**src/rtl/program_mem_loader.sv**
```systemverilog
// Program memory for the 4-bit processor with a built-in sequential valid/ready loader.
// Fetches are served with one-cycle registered latency and are dropped while a load is running.
module program_mem_loader #(
  parameter int DATA_W = 4,
  parameter int ADDR_W = 4,
  parameter int DEPTH  = 16
) (
  input  logic              clk,
  input  logic              rst_n,
  input  logic              load_start_i,
  input  logic              load_valid_i,
  input  logic [DATA_W-1:0] load_data_i,
  output logic              load_ready_o,
  output logic              load_done_o,
  output logic              busy_o,
  input  logic              fetch_en_i,
  input  logic [ADDR_W-1:0] fetch_addr_i,
  output logic [DATA_W-1:0] instr_o,
  output logic              instr_valid_o
);

  typedef enum logic {IDLE, LOAD} state_e;

  localparam logic [ADDR_W-1:0] LastAddr = ADDR_W'(DEPTH - 1);

  state_e            state_q, state_d;
  logic [ADDR_W-1:0] wrPtr_q, wrPtr_d;
  logic              loadDone_q, loadDone_d;
  logic [DATA_W-1:0] instr_q, instr_d;
  logic              instrValid_q, instrValid_d;
  logic              memWe;
  logic              fetchAccept;
  logic              fetchInRange;

  logic [DATA_W-1:0] mem [DEPTH];

  always_ff @(posedge clk or negedge rst_n) begin
    if (!rst_n) begin
      state_q      <= IDLE;
      wrPtr_q      <= '0;
      loadDone_q   <= 1'b0;
      instr_q      <= '0;
      instrValid_q <= 1'b0;
    end else begin
      state_q      <= state_d;
      wrPtr_q      <= wrPtr_d;
      loadDone_q   <= loadDone_d;
      instr_q      <= instr_d;
      instrValid_q <= instrValid_d;
    end
  end

  // A restart request in LOAD takes priority over a word presented in the same cycle.
  always_comb begin
    state_d    = state_q;
    wrPtr_d    = wrPtr_q;
    loadDone_d = 1'b0;
    memWe      = 1'b0;
    unique case (state_q)
      IDLE: begin
        if (load_start_i) begin
          state_d = LOAD;
          wrPtr_d = '0;
        end
      end
      LOAD: begin
        if (load_start_i) begin
          wrPtr_d = '0;
        end else if (load_valid_i) begin
          memWe = 1'b1;
          if (wrPtr_q == LastAddr) begin
            wrPtr_d    = '0;
            state_d    = IDLE;
            loadDone_d = 1'b1;
          end else begin
            wrPtr_d = wrPtr_q + 1'b1;
          end
        end
      end
      default: state_d = IDLE;
    endcase
  end

  // Addresses beyond the populated depth read back as zero but still count as a fetch.
  always_comb begin
    load_ready_o = (state_q == LOAD);
    busy_o       = (state_q == LOAD);
    fetchAccept  = fetch_en_i && (state_q == IDLE) && !load_start_i;
    fetchInRange = (int'(fetch_addr_i) < DEPTH);
    instr_d      = instr_q;
    instrValid_d = 1'b0;
    if (fetchAccept) begin
      instr_d      = fetchInRange ? mem[fetch_addr_i] : '0;
      instrValid_d = 1'b1;
    end
  end

  always_ff @(posedge clk) begin
    if (memWe) begin
      mem[wrPtr_q] <= load_data_i;
    end
  end

  assign load_done_o   = loadDone_q;
  assign instr_o       = instr_q;
  assign instr_valid_o = instrValid_q;

endmodule

```
**config.mk**
```make
export PLATFORM = asap7
export DESIGN_NAME = program_mem_loader
export DESIGN_NICKNAME = d
export VERILOG_FILES = /design/src/rtl/program_mem_loader.sv
export SDC_FILE = /design/constraint.sdc
export NUM_CORES = 1
export LEC_CHECK = 0
export BUFFER_PORTS_ARGS = -buffer_cell BUFx4_ASAP7_75t_R
export CAP_MARGIN = 25
export CORE_ASPECT_RATIO = 0.75
export CORE_UTILIZATION = 35
export CORNER = WC
export CTS_CLUSTER_DIAMETER = 40
export CTS_CLUSTER_SIZE = 24
export DETAILED_ROUTE_END_ITERATION = 16
export GPL_ROUTABILITY_DRIVEN = 0
export HOLD_SLACK_MARGIN = 8.0
export PLACE_DENSITY = 0.54
export SYNTH_ARGS = -nofsm -noshare
export SYNTH_HDL_FRONTEND = slang
export SYNTH_SLANG_ARGS = --single-unit
```
**constraint.sdc**
```tcl
# times in ps, capacitances in fF
create_clock -name clk -period 430 [get_ports clk]
set_input_delay 21.5 -clock clk [delete_from_list [all_inputs] [get_ports clk]]
set_output_delay 21.5 -clock clk [all_outputs]
set_load 1 [all_outputs]
```
Word-level counts from Yosys, hierarchy flattened. Memories as Yosys holds them, arrays and structs flattened. A register that Yosys moved wholly into a read port is not among the register bits. Index checks and enable logic that the tools add are counted. W data, S select, Z words.

Bits in registers: 7. Bits in writable memories: 64. Input bits: 13. Output and inout bits: 8. Word-level logic and storage cells: 35. Memories kept: 1.

Add/sub/neg operators: 1. Eq/ne operators: 3. Multiplexer cells: 20. Bitwise gates (word level): 1. Reductions and logical operators: 5.

Memories: mem (depth 16, width 4, read ports 1, clocked after memory_dff 1, wr ports 1, RTL line 35) `logic [DATA_W-1:0] mem [DEPTH];`.

Operator list (count): $mux W4 (4); $mux W1 (14); $pmux W4 S2 (1); $add A4 B1 Y4 const B (1); $eq A4 B4 Y1 const B (1); $ne A3 B3 Y1 const B (1); $logic_and A1 B1 Y1 (2); $logic_not A1 Y1 (2); $ne A2 B2 Y1 const B (1); $pmux W1 S2 (1); $reduce_and A2 Y1 (1); $not A1 Y1 (1).

Depth between registers and ports, before layout. Gate-level depths: netlist (run 1).

Word-level depth: 5. Mapped depth: 8. Mapped depth without buffers: 6.

Worst setup path after synthesis (run 1). OpenSTA, ideal clock, no wires.

Kind: register to register. From: register wrPtr_q[2]. To: memory mem[4][3]. Library setup time: 28.4 ps. Arrival time: 365.4 ps. Data required time: 401.6 ps. Path slack: 36.3 ps. Cell stages (with the launch flop): 7. Path buffers: 2. Period minus slack after synthesis: 393.7 ps. Path through: DFFASRHQNx1 OR5x1 BUFx2 OR2x2 BUFx2 NAND2x1 OA21x2.

RTL lines: from (decl) (RTL line 27) `logic [ADDR_W-1:0] wrPtr_q, wrPtr_d;`; from (signal assigned) (RTL line 46) `wrPtr_q <= wrPtr_d;`; to (decl) (RTL line 35).

No word-level cell before the write port.

Final worst setup path (run 1).
From: register state_q, in the netlist busy_o. To: memory mem[9][1].

Cells in the longest elaborated chain, start to end: 3.

Ends and longest elaborated chain: from (decl) (RTL line 26) `state_e state_q, state_d;`; from (signal assigned) (RTL line 45) `state_q <= state_d;`; $mux W1 (RTL line 59) `unique case (state_q)`; $mux W1 (RTL line 99) `if (memWe) begin`; $mux W1 (not written as such) (RTL line 100) `mem[wrPtr_q] <= load_data_i;`.

Every way passes these cells.

==> results.txt, run 1 <==
----------------------------------------------------
[Outcome]
  Result of the run ... complete, no violations

[Final layout]
  Final design utilization ... 39.6%
  Net count of the finished layout ... 443
  Ant diodes ... 0
  Non-Filler Cell Area, Final ... 57.0 um^2
  Synthesis-to-layout area growth ... 9.43%
  Fraction of final layout cells with drive strength greater than 1 ... 30.2%

[Global routing]
  Total global routing overflow ... 0
  Maximum number of pins on one net before global-route repair ... 23
  Number of global-route vias before repair ... 2966
  GRT Util Overall ... 6.33%
  Global-route wire length before repair ... 1.61 mm

[Drt]
  Remaining number of nets flagged by the antenna check after routing ... 0
  Starting DRC count in detailed routing ... 111
  DRC violation count after routing ... 0
  Post-detailed-route wirelength per cell ... 2.05 um
  M3 routed wirelength ... 428 um
  Final Routed Wirelength ... 1.05 mm
  Number of vias per cell after detailed routing ... 6.85
  M2 routed wirelength after detailed routing ... 519 um
  Routed length on M4 ... 82 um
  Vias after detailed routing ... 3491
  DR pass1 iterations ... 4

[Worst setup path]
  Top cell family by delay on the critical path ... simple AND/OR/NAND/NOR gates
  Cell-by-cell trace of the critical path ... INVx3 > AND5x1 > AND3x1 > NOR2x1 > AO21x1
  Biggest fanout along the worst timing path ... 8
  Required time reported for the critical path endpoint ... 516 ps
  Critical path's slowest cell ... DFFASRHQNx1_ASAP7_75t_R
  Critical path launch point type ... register
  Number of buffers and inverters on the critical path ... 1
  Crit path capture type ... register
  Type of the worst setup path ... register to register
  Peak per-stage delay on the critical path ... 119 ps
  Critical path data arrival time ... 482 ps

[Place]
  Area after detailed placement ... 54.6 um^2
  Number of I/O port buffers ... 20
  Post-DP HPWL ... 730 um

[Logic synthesis]
  Top flip-flop cell by instance count after synthesis ... DFFHQNx1_ASAP7_75t_R
  Dominant cells by area after synthesis ... DFFHQNx1_ASAP7_75t_R, NAND2x1_ASAP7_75t_R, DFFASRHQNx1_ASAP7_75t_R, AO21x1_ASAP7_75t_R, NOR2x1_ASAP7_75t_R
  Share of flip-flops with an asynchronous set or reset ... 14.7%
  Synth Register Bits ... 75
  Yosys top cell area share ... 35.8%
  Most instantiated cells after synthesis ... NAND2x1_ASAP7_75t_R, DFFHQNx1_ASAP7_75t_R, AO21x1_ASAP7_75t_R, NOR2x1_ASAP7_75t_R, INVx1_ASAP7_75t_R
  Synthesized area divided by synthesized cell count ... 0.130 um^2
  Number of instances in the synthesized netlist ... 400
  Most instantiated library cell after synthesis ... NAND2x1_ASAP7_75t_R
  Total standard cell area after synthesis ... 52.1 um^2
  Total number of yosys warnings ... 1
  Yosys top cell by area ... DFFHQNx1_ASAP7_75t_R
  Share of the yosys chip area belonging to registers ... 43.8%
  Number of distinct standard cells referenced by the synthesized netlist ... 30

[Pwr]
  P per Cell Area ... 6340 nW/um^2
  Proportion of power drawn by the clock network ... 28.7%
  Sequential group share of total power ... 54.4%
  LEAKAGE ... 639 nW
  Switching component of the power ... 93.3 uW
  Overall power consumption ... 361 uW
  Part of the power in combinational logic ... 16.9%
  Switching Share ... 25.8%
  IR drop worst, VDD ... 1.96 mV
  Design internal power ... 267 uW

[Flow run]
  Max-cap violations ... 0

[Timing]
  RSZ-0062 raised after global routing ... false
  Tcrit/Tclk final ... 92.0%
  FMAX ... 2.53 GHz
  Actual transition at the worst max-transition pin ... 129 ps
  Count of final hold-check violations ... 0
  Max-slew violation count ... 0
  Final min period ... 396 ps
  # setup viols final ... 0
  Worst Skew ... 6.15 ps
  Max-Slew Margin vs Limit ... 59.6%
  Summed negative setup slack over all endpoints ... 0 ps

[CTS]
  Number of H-tree branching levels ... 3
  Sink Count ... 75
  Root buf cell ... BUFx4_ASAP7_75t_R
  Clock insertion delay at the later pin of the skew report ... 91 ps
  Clock transition time at the flip-flop clock pins of the worst setup and hold paths ... 34 ps
  Cts bufs inserted ... 9
  Max Buffers Root-to-Sink ... 2
  Number of gates resized after cts ... 0
  TritonCTS clock tree ... built

[Floorplan]
  Die outline height ... 12.6 um
  Area of the core region ... 144 um^2
  Overall die area ... 202 um^2
  Starting density of the core ... 36.2%
  Floorplan die width ... 16.1 um
  I/O Pins ... 21
  Site Rows ... 38

[Min path]
  Worst min-delay path class ... input pin to register

----------------------------------------------------
what timing repair did:
| item | CTS | global route |
|---|---|---|
| hold endpoints to repair | 72 | 0 |
| setup buffers | 0 | 0 |
| hold buffers | 11 | 0 |
flip-flops by register name, summed over array words and instances (netlist names):
| name | cells |
|---|---|
| busy_o | 1 |
| instr_valid_o | 1 |
| mem | 64 |
| wrPtr_q | 4 |
| instr_o | 4 |
| load_done_o | 1 |
power groups by stage:
stage	clock, mW	combinational (mW)	sequential, mW
global route	0.110	0.0646	0.198
global placement	0	0.0594	0.202
floorplan	0	0.0523	0.201
detailed placement	0	0.0595	0.202
finish	0.104	0.0611	0.197
CTS	0.105	0.0612	0.197
worst reg2reg max path: stages, from the launching register on:
cell and delay (ps):
DFFASRHQNx1_ASAP7_75t_R 119, INVx3_ASAP7_75t_R 33, AND5x1_ASAP7_75t_R 83, AND3x1_ASAP7_75t_R 88, NOR2x1_ASAP7_75t_R 31, AO21x1_ASAP7_75t_R 37
kinds of logic after synthesis:
group,Yosys count,share of synthesized area [%]
XOR/XNOR,2,0.616
other,1,0.0840
AO/OA/AOI/OAI,97,19.1
flip-flops,75,43.8
buffers and inverters,65,8.65
AND/OR/NAND/NOR,160,27.7
worst paths after layout:
check	from	endpoint	slack (ps)	cells after the start
setup / recovery	busy_o$_DFF_PN0_	mem[9][1]$_DFFE_PP_	34	5
hold / removal	fetch_en_i	instr_valid_o$_DFF_PN0_	17	4
setup reg to reg	busy_o$_DFF_PN0_	mem[9][1]$_DFFE_PP_	34	5
hold reg to reg	mem[9][3]$_DFFE_PP_	mem[9][3]$_DFFE_PP_	80	1
max in group asynchronous	rst_n	instr_valid_o$_DFF_PN0_	369	5
min in group asynchronous	rst_n	wrPtr_q[1]$_DFFE_PN0P_	27	5
routing by layer:
| layer | global-route usage, % | part of all wire (%) | vias up |
|---|---|---|---|
| M7 | 0 | 0 | - |
| M6 | 0 | 0 | 0 |
| M5 | 1.30 | 1.5 | 0 |
| M3 | 10.1 | 41 | 160 |
| M1 | - | - | 1372 |
| M2 | 17.5 | 50 | 1938 |
| M4 | 2.28 | 7.8 | 21 |
area by class of cell:
| class | count | area (um^2) |
|---|---|---|
| tie | 11 | 0.481 |
| multi-input combinational | 259 | 24.7 |
| clock buffer | 14 | 1.55 |
| fill | 680 | 87.0 |
| sequential | 75 | 22.8 |
| clock inverter | 1 | 0.0729 |
| inverter | 36 | 1.74 |
| timing repair buffer | 38 | 3.41 |
| tap | 76 | 2.22 |
layout by cell type, fill, tap and decap left out, types with 8 or more instances in the layout:
cell,synthesis,final
NAND2x1_ASAP7_75t_R,79,79
DFFHQNx1_ASAP7_75t_R,64,64
AO21x1_ASAP7_75t_R,39,39
NOR2x1_ASAP7_75t_R,35,35
INVx1_ASAP7_75t_R,33,33
BUFx4_ASAP7_75t_R,0,29
OA21x2_ASAP7_75t_R,27,27
OA211x2_ASAP7_75t_R,22,22
BUFx2_ASAP7_75t_R,18,19
AND2x2_ASAP7_75t_R,12,12
DFFASRHQNx1_ASAP7_75t_R,11,11
TIEHIx1_ASAP7_75t_R,1,11
AND3x1_ASAP7_75t_R,8,8
metrics by stage:
stage	instances	hold WS (ps)	worst slack (ps)
2_1_floorplan	410	-6.75	36.3
3_3_place_gp	484	30.1	48.0
3_5_place_dp	484	29.9	43.8
4_1_cts	510	10.4	36.6
5_1_grt	510	12.7	18.9
6_report	510	17.1	34.3
Note: power is estimated with default switching activity, not from simulation.
==> run 2, diff against run 1 <==
==> constraint.sdc (replaced) <==
# times in ps, capacitances in fF
create_clock -name clk -period 430 [get_ports clk]
set_input_delay 43 -clock clk [delete_from_list [all_inputs] [get_ports clk]]
set_output_delay 43 -clock clk [all_outputs]
set_load 1 [all_outputs]
==> results.txt, run 2 (synthesis gave the netlist of run 1 again) <==
----------------------------------------------------
[Drt]
  Starting DRC count in detailed routing ... 110 (-0.90%)
  Routed length on M4 ... 77 um (-6.1%)
  Post-detailed-route wirelength per cell ... 2.14 um (+4.2%)
  Final Routed Wirelength ... 1.08 mm (+2.8%)
  Number of vias per cell after detailed routing ... 6.97 (+1.9%)
  DRC violation count after routing ... 0 (unchanged)
  M3 routed wirelength ... 444 um (+3.7%)
  M2 routed wirelength after detailed routing ... 537 um (+3.5%)
  DR pass1 iterations ... 2 (-2)
  Remaining number of nets flagged by the antenna check after routing ... 0 (unchanged)
  Vias after detailed routing ... 3508 (+0.49%)

[Floorplan]
  Overall die area ... 202 um^2 (unchanged)
  Floorplan die width ... 16.1 um (unchanged)
  Site Rows ... 38 (unchanged)
  Die outline height ... 12.6 um (unchanged)
  Area of the core region ... 144 um^2 (unchanged)
  Starting density of the core ... 36.2% (unchanged)
  I/O Pins ... 21 (unchanged)

[Timing]
  Count of final hold-check violations ... 0 (unchanged)
  Max-Slew Margin vs Limit ... 60.4% (+0.80 points)
  Worst Skew ... 6.06 ps (-0.0923 ps)
  Actual transition at the worst max-transition pin ... 127 ps (-2.56 ps)
  FMAX ... 2.47 GHz (-2.4%)
  # setup viols final ... 0 (unchanged)
  Tcrit/Tclk final ... 94.3% (+2.3 points)
  Max-slew violation count ... 0 (unchanged)
  Summed negative setup slack over all endpoints ... 0 ps (unchanged)
  RSZ-0062 raised after global routing ... false
  Final min period ... 406 ps (+9.83 ps)

[Global routing]
  GRT Util Overall ... 6.62% (+0.28 points)
  Maximum number of pins on one net before global-route repair ... 23 (unchanged)
  Total global routing overflow ... 0 (unchanged)
  Global-route wire length before repair ... 1.69 mm (+5.1%)
  Number of global-route vias before repair ... 3119 (+5.2%)

[Worst setup path]
  Critical path launch point type ... register
  Type of the worst setup path ... register to register
  FF-to-FF setup slack ... 24 ps (-10 ps)
  Biggest fanout along the worst timing path ... 8 (unchanged)
  Critical path data arrival time ... 475 ps (-7 ps)
  Crit path capture type ... register
  Required time reported for the critical path endpoint ... 499 ps (-17 ps)

[Final layout]
  Ant diodes ... 0 (unchanged)
  Synthesis-to-layout area growth ... 8.45%
  Most common library cell in the layout ignoring fill and taps ... NAND2x1_ASAP7_75t_R
  Final design utilization ... 39.2% (-0.35 points)
  Fraction of final layout cells with drive strength greater than 1 ... 29.0% (-1.1 points)
  Top register by number of flip-flops ... mem
  Net count of the finished layout ... 435 (-1.8%)
  Fill cell count ... 710 (+4.4%)
  Commonest cells after routing, fill and taps aside ... NAND2x1_ASAP7_75t_R, DFFHQNx1_ASAP7_75t_R, AO21x1_ASAP7_75t_R, NOR2x1_ASAP7_75t_R, INVx1_ASAP7_75t_R
  Number of flip-flops under the largest register name ... 64 (unchanged)

[Min path]
  Worst min-delay path class ... input pin to register

[CTS]
  TritonCTS clock tree ... built
  Root buf cell ... BUFx4_ASAP7_75t_R
  Post-CTS Setup Inserts ... 0 (unchanged)
  Sink Count ... 75 (unchanged)
  Max Buffers Root-to-Sink ... 2 (unchanged)
  Cts bufs inserted ... 9 (unchanged)
  Clock transition time at the flip-flop clock pins of the worst setup and hold paths ... 36 ps (+2 ps)
  Number of H-tree branching levels ... 3 (unchanged)
  Clock insertion delay at the later pin of the skew report ... 93 ps (about the same)

[Place]
  Post-DP HPWL ... 741 um (+1.6%)
  Number of I/O port buffers ... 20 (unchanged)

[Outcome]
  Result of the run ... complete, no violations

[Flow run]
  Max-cap violations ... 0 (unchanged)

[Pwr]
  IR drop worst, VDD ... 1.95 mV (-0.42%)
  LEAKAGE ... 632 nW (-1.1%)
  P per Cell Area ... 6360 nW/um^2 (+0.45%)

----------------------------------------------------
## run 2: cell types whose count changed in the layout (fill, tap and decap cells not counted)
cell	change
BUFx10_ASAP7_75t_R	-2
BUFx2_ASAP7_75t_R	-10
BUFx3_ASAP7_75t_R	-1
BUFx6f_ASAP7_75t_R	+1
BUFx8_ASAP7_75t_R	+2
INVx3_ASAP7_75t_R	+3
## run 2: per-layer routing
layer	vias up	share of wire [%]	global-route usage (%)
M7	-	0	0
M1	1357	-	-
M5	0	1.5	1.32
M6	0	0	0
M3	170	41	10.8
M4	24	7.2	2.11
M2	1957	50	18.3
## run 2: through the flow
step           hold slack [ps]  setup slack (ps)  instances  instance area [um^2]  power (mW)
6_report                  15.1              24.5        503                  56.5       0.360
5_1_grt                   8.93              9.44        503                  56.5       0.371
4_1_cts                   10.9              26.4        503                  56.5       0.362
3_5_place_dp              52.8              34.1        483                  54.6       0.262
3_3_place_gp              52.5              39.1        483                  54.6       0.262
2_1_floorplan             14.8              36.3        410                  52.5       0.253
## run 2: worst max-delay path: stages, from the launching register on
cell and delay (ps):
DFFASRHQNx1_ASAP7_75t_R 123, INVx3_ASAP7_75t_R 34, AND5x1_ASAP7_75t_R 84, AND3x1_ASAP7_75t_R 91
NAND2x1_ASAP7_75t_R 33, OAI21x1_ASAP7_75t_R 17
## run 2: worst paths after layout
path | startpoint | endpoint | depth (start not counted)
worst min register to register | mem[9][3]$_DFFE_PP_ | mem[9][3]$_DFFE_PP_ | 1
min in group asynchronous | rst_n | load_done_o$_DFF_PN0_ | 4
worst max register to register | busy_o$_DFF_PN0_ | mem[9][3]$_DFFE_PP_ | 5
worst max-delay path | busy_o$_DFF_PN0_ | mem[9][3]$_DFFE_PP_ | 5
max in group asynchronous | rst_n | instr_o[2]$_DFFE_PN0P_ | 4
worst min-delay path | load_valid_i | wrPtr_q[0]$_DFFE_PN0P_ | 3
## run 2: timing repair
| action | in CTS | in global routing |
|---|---|---|
| hold buffers | 4 | 0 |
| endpoints found under the hold margin | 14 | 0 |
| resized for setup | 0 | 0 |
## run 2: area by class of cell
cell class / count / area (um^2) / area share (%)
clock buffer: 12 / 1.34 / 2.37
clock inverter: 4 / 0.292 / 0.516
inverter: 36 / 1.74 / 3.07
multi-input combinational: 259 / 24.7 / 43.7
sequential: 75 / 22.8 / 40.4
tap: 76 / 2.22 / 3.92
tie: 11 / 0.481 / 0.852
timing repair buffer: 30 / 2.89 / 5.11
## run 2: where the power goes
group          leakage [nW]  total (mW)  switching [mW]  internal, mW
logic                   375      0.0607          0.0269        0.0333
registers               230       0.196          0.0131         0.183
clock network          26.6       0.103          0.0566        0.0464
total                   632       0.360          0.0966         0.262
==> run 3, diff against run 2 <==
Settings changed: ABC_AREA set to 1.
==> results.txt, run 3 <==
----------------------------------------------------
[Drt]
  Number of vias per cell after detailed routing ... 6.31 (-9.6%)
  DRC violation count after routing ... 0 (unchanged)
  Top routing layer in use ... M5
  M3 routed wirelength ... 462 um (+4.1%)
  Routed length on M4 ... 62 um (-19%)
  Post-detailed-route wirelength per cell ... 1.90 um (-11%)
  Remaining number of nets flagged by the antenna check after routing ... 0 (unchanged)
  M2 routed wirelength after detailed routing ... 514 um (-4.3%)
  DR pass1 iterations ... 3 (+1)
  Vias after detailed routing ... 3519 (+0.31%)
  Starting DRC count in detailed routing ... 43 (-61%)
  Final Routed Wirelength ... 1.06 mm (-1.3%)

[CTS]
  Clock transition time at the flip-flop clock pins of the worst setup and hold paths ... 36 ps (about the same)
  Cts bufs inserted ... 9 (unchanged)
  Max Buffers Root-to-Sink ... 2 (unchanged)
  Clock insertion delay at the later pin of the skew report ... 95 ps (+2 ps)
  Root buf cell ... BUFx4_ASAP7_75t_R
  Count of hold-fix buffers inserted at cts ... 5 (+1)
  Number of gates resized after cts ... 0 (unchanged)
  TritonCTS clock tree ... built
  Number of H-tree branching levels ... 3 (unchanged)
  Post-CTS Setup Inserts ... 0 (unchanged)
  Sink Count ... 75 (unchanged)

[Timing]
  RSZ-0062 raised after global routing ... false
  Worst Skew ... 7.36 ps (+1.30 ps)
  Count of final hold-check violations ... 0 (unchanged)
  Tcrit/Tclk final ... 89.2% (-5.1 points)
  Summed negative setup slack over all endpoints ... 0 ps (unchanged)
  Max-Slew Margin vs Limit ... 48.0% (-12 points)
  Least setup slack across all paths after layout ... 46.4 ps (+22.0 ps)
  # setup viols final ... 0 (unchanged)
  Final min period ... 384 ps (-22.0 ps)
  Actual transition at the worst max-transition pin ... 166 ps (+39.5 ps)
  Max-slew violation count ... 0 (unchanged)
  FMAX ... 2.61 GHz (+5.7%)

[Final layout]
  Synthesis-to-layout area growth ... 10.1%
  Top register by number of flip-flops ... mem
  Number of flip-flops under the largest register name ... 64 (unchanged)
  Fraction of final layout cells with drive strength greater than 1 ... 18.0% (-11 points)
  Net count of the finished layout ... 486 (+12%)
  Most common library cell in the layout ignoring fill and taps ... DFFHQNx1_ASAP7_75t_R
  Ant diodes ... 0 (unchanged)
  Commonest cells after routing, fill and taps aside ... DFFHQNx1_ASAP7_75t_R, INVx1_ASAP7_75t_R, OAI21x1_ASAP7_75t_R, NAND2x1_ASAP7_75t_R, NOR2x1_ASAP7_75t_R

[Logic synthesis]
  Most instantiated cells after synthesis ... DFFHQNx1_ASAP7_75t_R, INVx1_ASAP7_75t_R, OAI21x1_ASAP7_75t_R, NAND2x1_ASAP7_75t_R, NOR2x1_ASAP7_75t_R
  Yosys top cell area share ... 32.5% (-3.3 points)
  Number of instances in the synthesized netlist ... 443 (+11%)
  Total number of yosys warnings ... 1 (unchanged)
  Yosys top cell by area ... DFFHQNx1_ASAP7_75t_R
  Top flip-flop cell by instance count after synthesis ... DFFHQNx1_ASAP7_75t_R
  Dominant cells by area after synthesis ... DFFHQNx1_ASAP7_75t_R, OAI21x1_ASAP7_75t_R, AOI21x1_ASAP7_75t_R, NAND2x1_ASAP7_75t_R, DFFASRHQNx1_ASAP7_75t_R
  Total standard cell area after synthesis ... 57.4 um^2 (+10%)
  Share of flip-flops with an asynchronous set or reset ... 14.7% (unchanged)
  Most instantiated library cell after synthesis ... DFFHQNx1_ASAP7_75t_R
  Synth Register Bits ... 75 (unchanged)
  Number of distinct standard cells referenced by the synthesized netlist ... 25 (-17%)
  Share of the yosys chip area belonging to registers ... 39.8% (-4.0 points)
  Synthesized area divided by synthesized cell count ... 0.129 um^2 (-0.58%)

[Floorplan]
  Starting density of the core ... 36.0% (-0.14 points)
  Site Rows ... 40 (+5.3%)
  Die outline height ... 13.1 um (+4.1%)
  I/O Pins ... 21 (unchanged)
  Overall die area ... 220 um^2 (+8.6%)
  Area of the core region ... 159 um^2 (+11%)
  Floorplan die width ... 16.8 um (+4.3%)

[Place]
  Number of I/O port buffers ... 20 (unchanged)
  Worst Setup Slack post-DPL ... 50.7 ps (+16.6 ps)
  Post-DP HPWL ... 791 um (+6.7%)

[Min path]
  Hold Path Origin ... fetch_en_i
  Worst min-delay path class ... input pin to register

[Pwr]
  LEAKAGE ... 701 nW (+11%)
  IR drop worst, VDD ... 2.35 mV (+20%)
  P per Cell Area ... 7750 nW/um^2 (+22%)

[Worst setup path]
  Required time reported for the critical path endpoint ... 521 ps (+22 ps)
  Launch instance of the worst register-to-register path ... wrPtr_q[1]$_DFFE_PN0P_
  Worst Setup SP ... wrPtr_q[1]$_DFFE_PN0P_
  Biggest fanout along the worst timing path ... 10 (+2)
  Type of the worst setup path ... register to register
  Critical path data arrival time ... 475 ps (about the same)
  Critical path launch point type ... register
  Crit path capture type ... register

[Global routing]
  Global-route wire length before repair ... 1.73 mm (+2.1%)
  GRT Util Overall ... 6.42% (-0.19 points)
  Number of global-route vias before repair ... 3289 (+5.5%)
  Maximum number of pins on one net before global-route repair ... 25 (+8.7%)
  Total global routing overflow ... 0 (unchanged)

[Outcome]
  Result of the run ... complete, no violations

[Flow run]
  Max-cap violations ... 0 (unchanged)

----------------------------------------------------
[run 3: cell types whose count changed after synthesis, sizes merged, moves of 6 or more]
cell	change
AOI211	+8
NAND2	-20
OAI21	+53
OR5	-6
INV	+27
AO33	-6
OA21	-20
OR3	-6
OA211	-22
AOI21	+43
NOR2	+11
[run 3: area by class of cell]
class,count,area (um^2)
clock buffer,15,2.33
tie,11,0.481
tap,80,2.33
timing repair buffer,34,3.15
sequential,75,22.8
multi-input combinational,279,29.1
clock inverter,1,0.0729
fill,803,96.1
inverter,63,2.87
[run 3: logic make-up (layout without fill, tap and decap cells)]
family          count (synthesis)  count (layout)  synth area share [%]
compound gates                151             151                  29.4
simple gates                  128             128                  21.3
buf+inv                        88             113                  9.41
flops                          75              75                  39.8
other cells                     1              11                0.0763
[run 3: final timing paths]
path                                           end  slack (ps)  depth (start not counted)
setup / recovery              mem[11][0]$_DFFE_PP_          46                          6
hold reg to reg                mem[0][2]$_DFFE_PP_          75                          1
hold / removal             instr_valid_o$_DFF_PN0_          11                          2
min in group asynchronous   wrPtr_q[0]$_DFFE_PN0P_          25                          4
setup reg to reg              mem[11][0]$_DFFE_PP_          46                          6
max in group asynchronous   instr_o[2]$_DFFE_PN0P_         372                          4
[run 3: power breakdown]
part           switching (mW)  internal (mW)  total (mW)
Clock                  0.0577         0.0838       0.142
Sequential             0.0250          0.213       0.238
Combinational          0.0624         0.0470       0.110
[run 3: through the flow]
stage / utilization [%] / hold WS [ps] / power [mW] / area (um^2) / cells
2_1_floorplan: - / 14.8 / 0.339 / 57.8 / 453
5_1_grt: 39.7 / 8.15 / 0.507 / 63.2 / 558
3_3_place_gp: 37.9 / 55.2 / 0.355 / 60.3 / 536
3_5_place_dp: 37.9 / 54.4 / 0.356 / 60.3 / 536
6_report: 39.7 / 10.8 / 0.490 / 63.2 / 558
4_1_cts: 39.6 / 9.68 / 0.494 / 63.1 / 557
[run 3: routing by layer]
metal	track usage, %	up-vias
M2	16.1	1932
M4	2.44	22
M3	11.3	100
M6	0	0
M7	0	-
M5	1.73	0
M1	-	1465
[run 3: worst max-delay path, cell delays in order (launching register included)]
cell and delay [ps]:
DFFASRHQNx1_ASAP7_75t_R 124, INVx2_ASAP7_75t_R 34, NAND2x2_ASAP7_75t_R 23, INVx2_ASAP7_75t_R 40
AND3x1_ASAP7_75t_R 90, NOR2x1_ASAP7_75t_R 31, AO21x1_ASAP7_75t_R 36
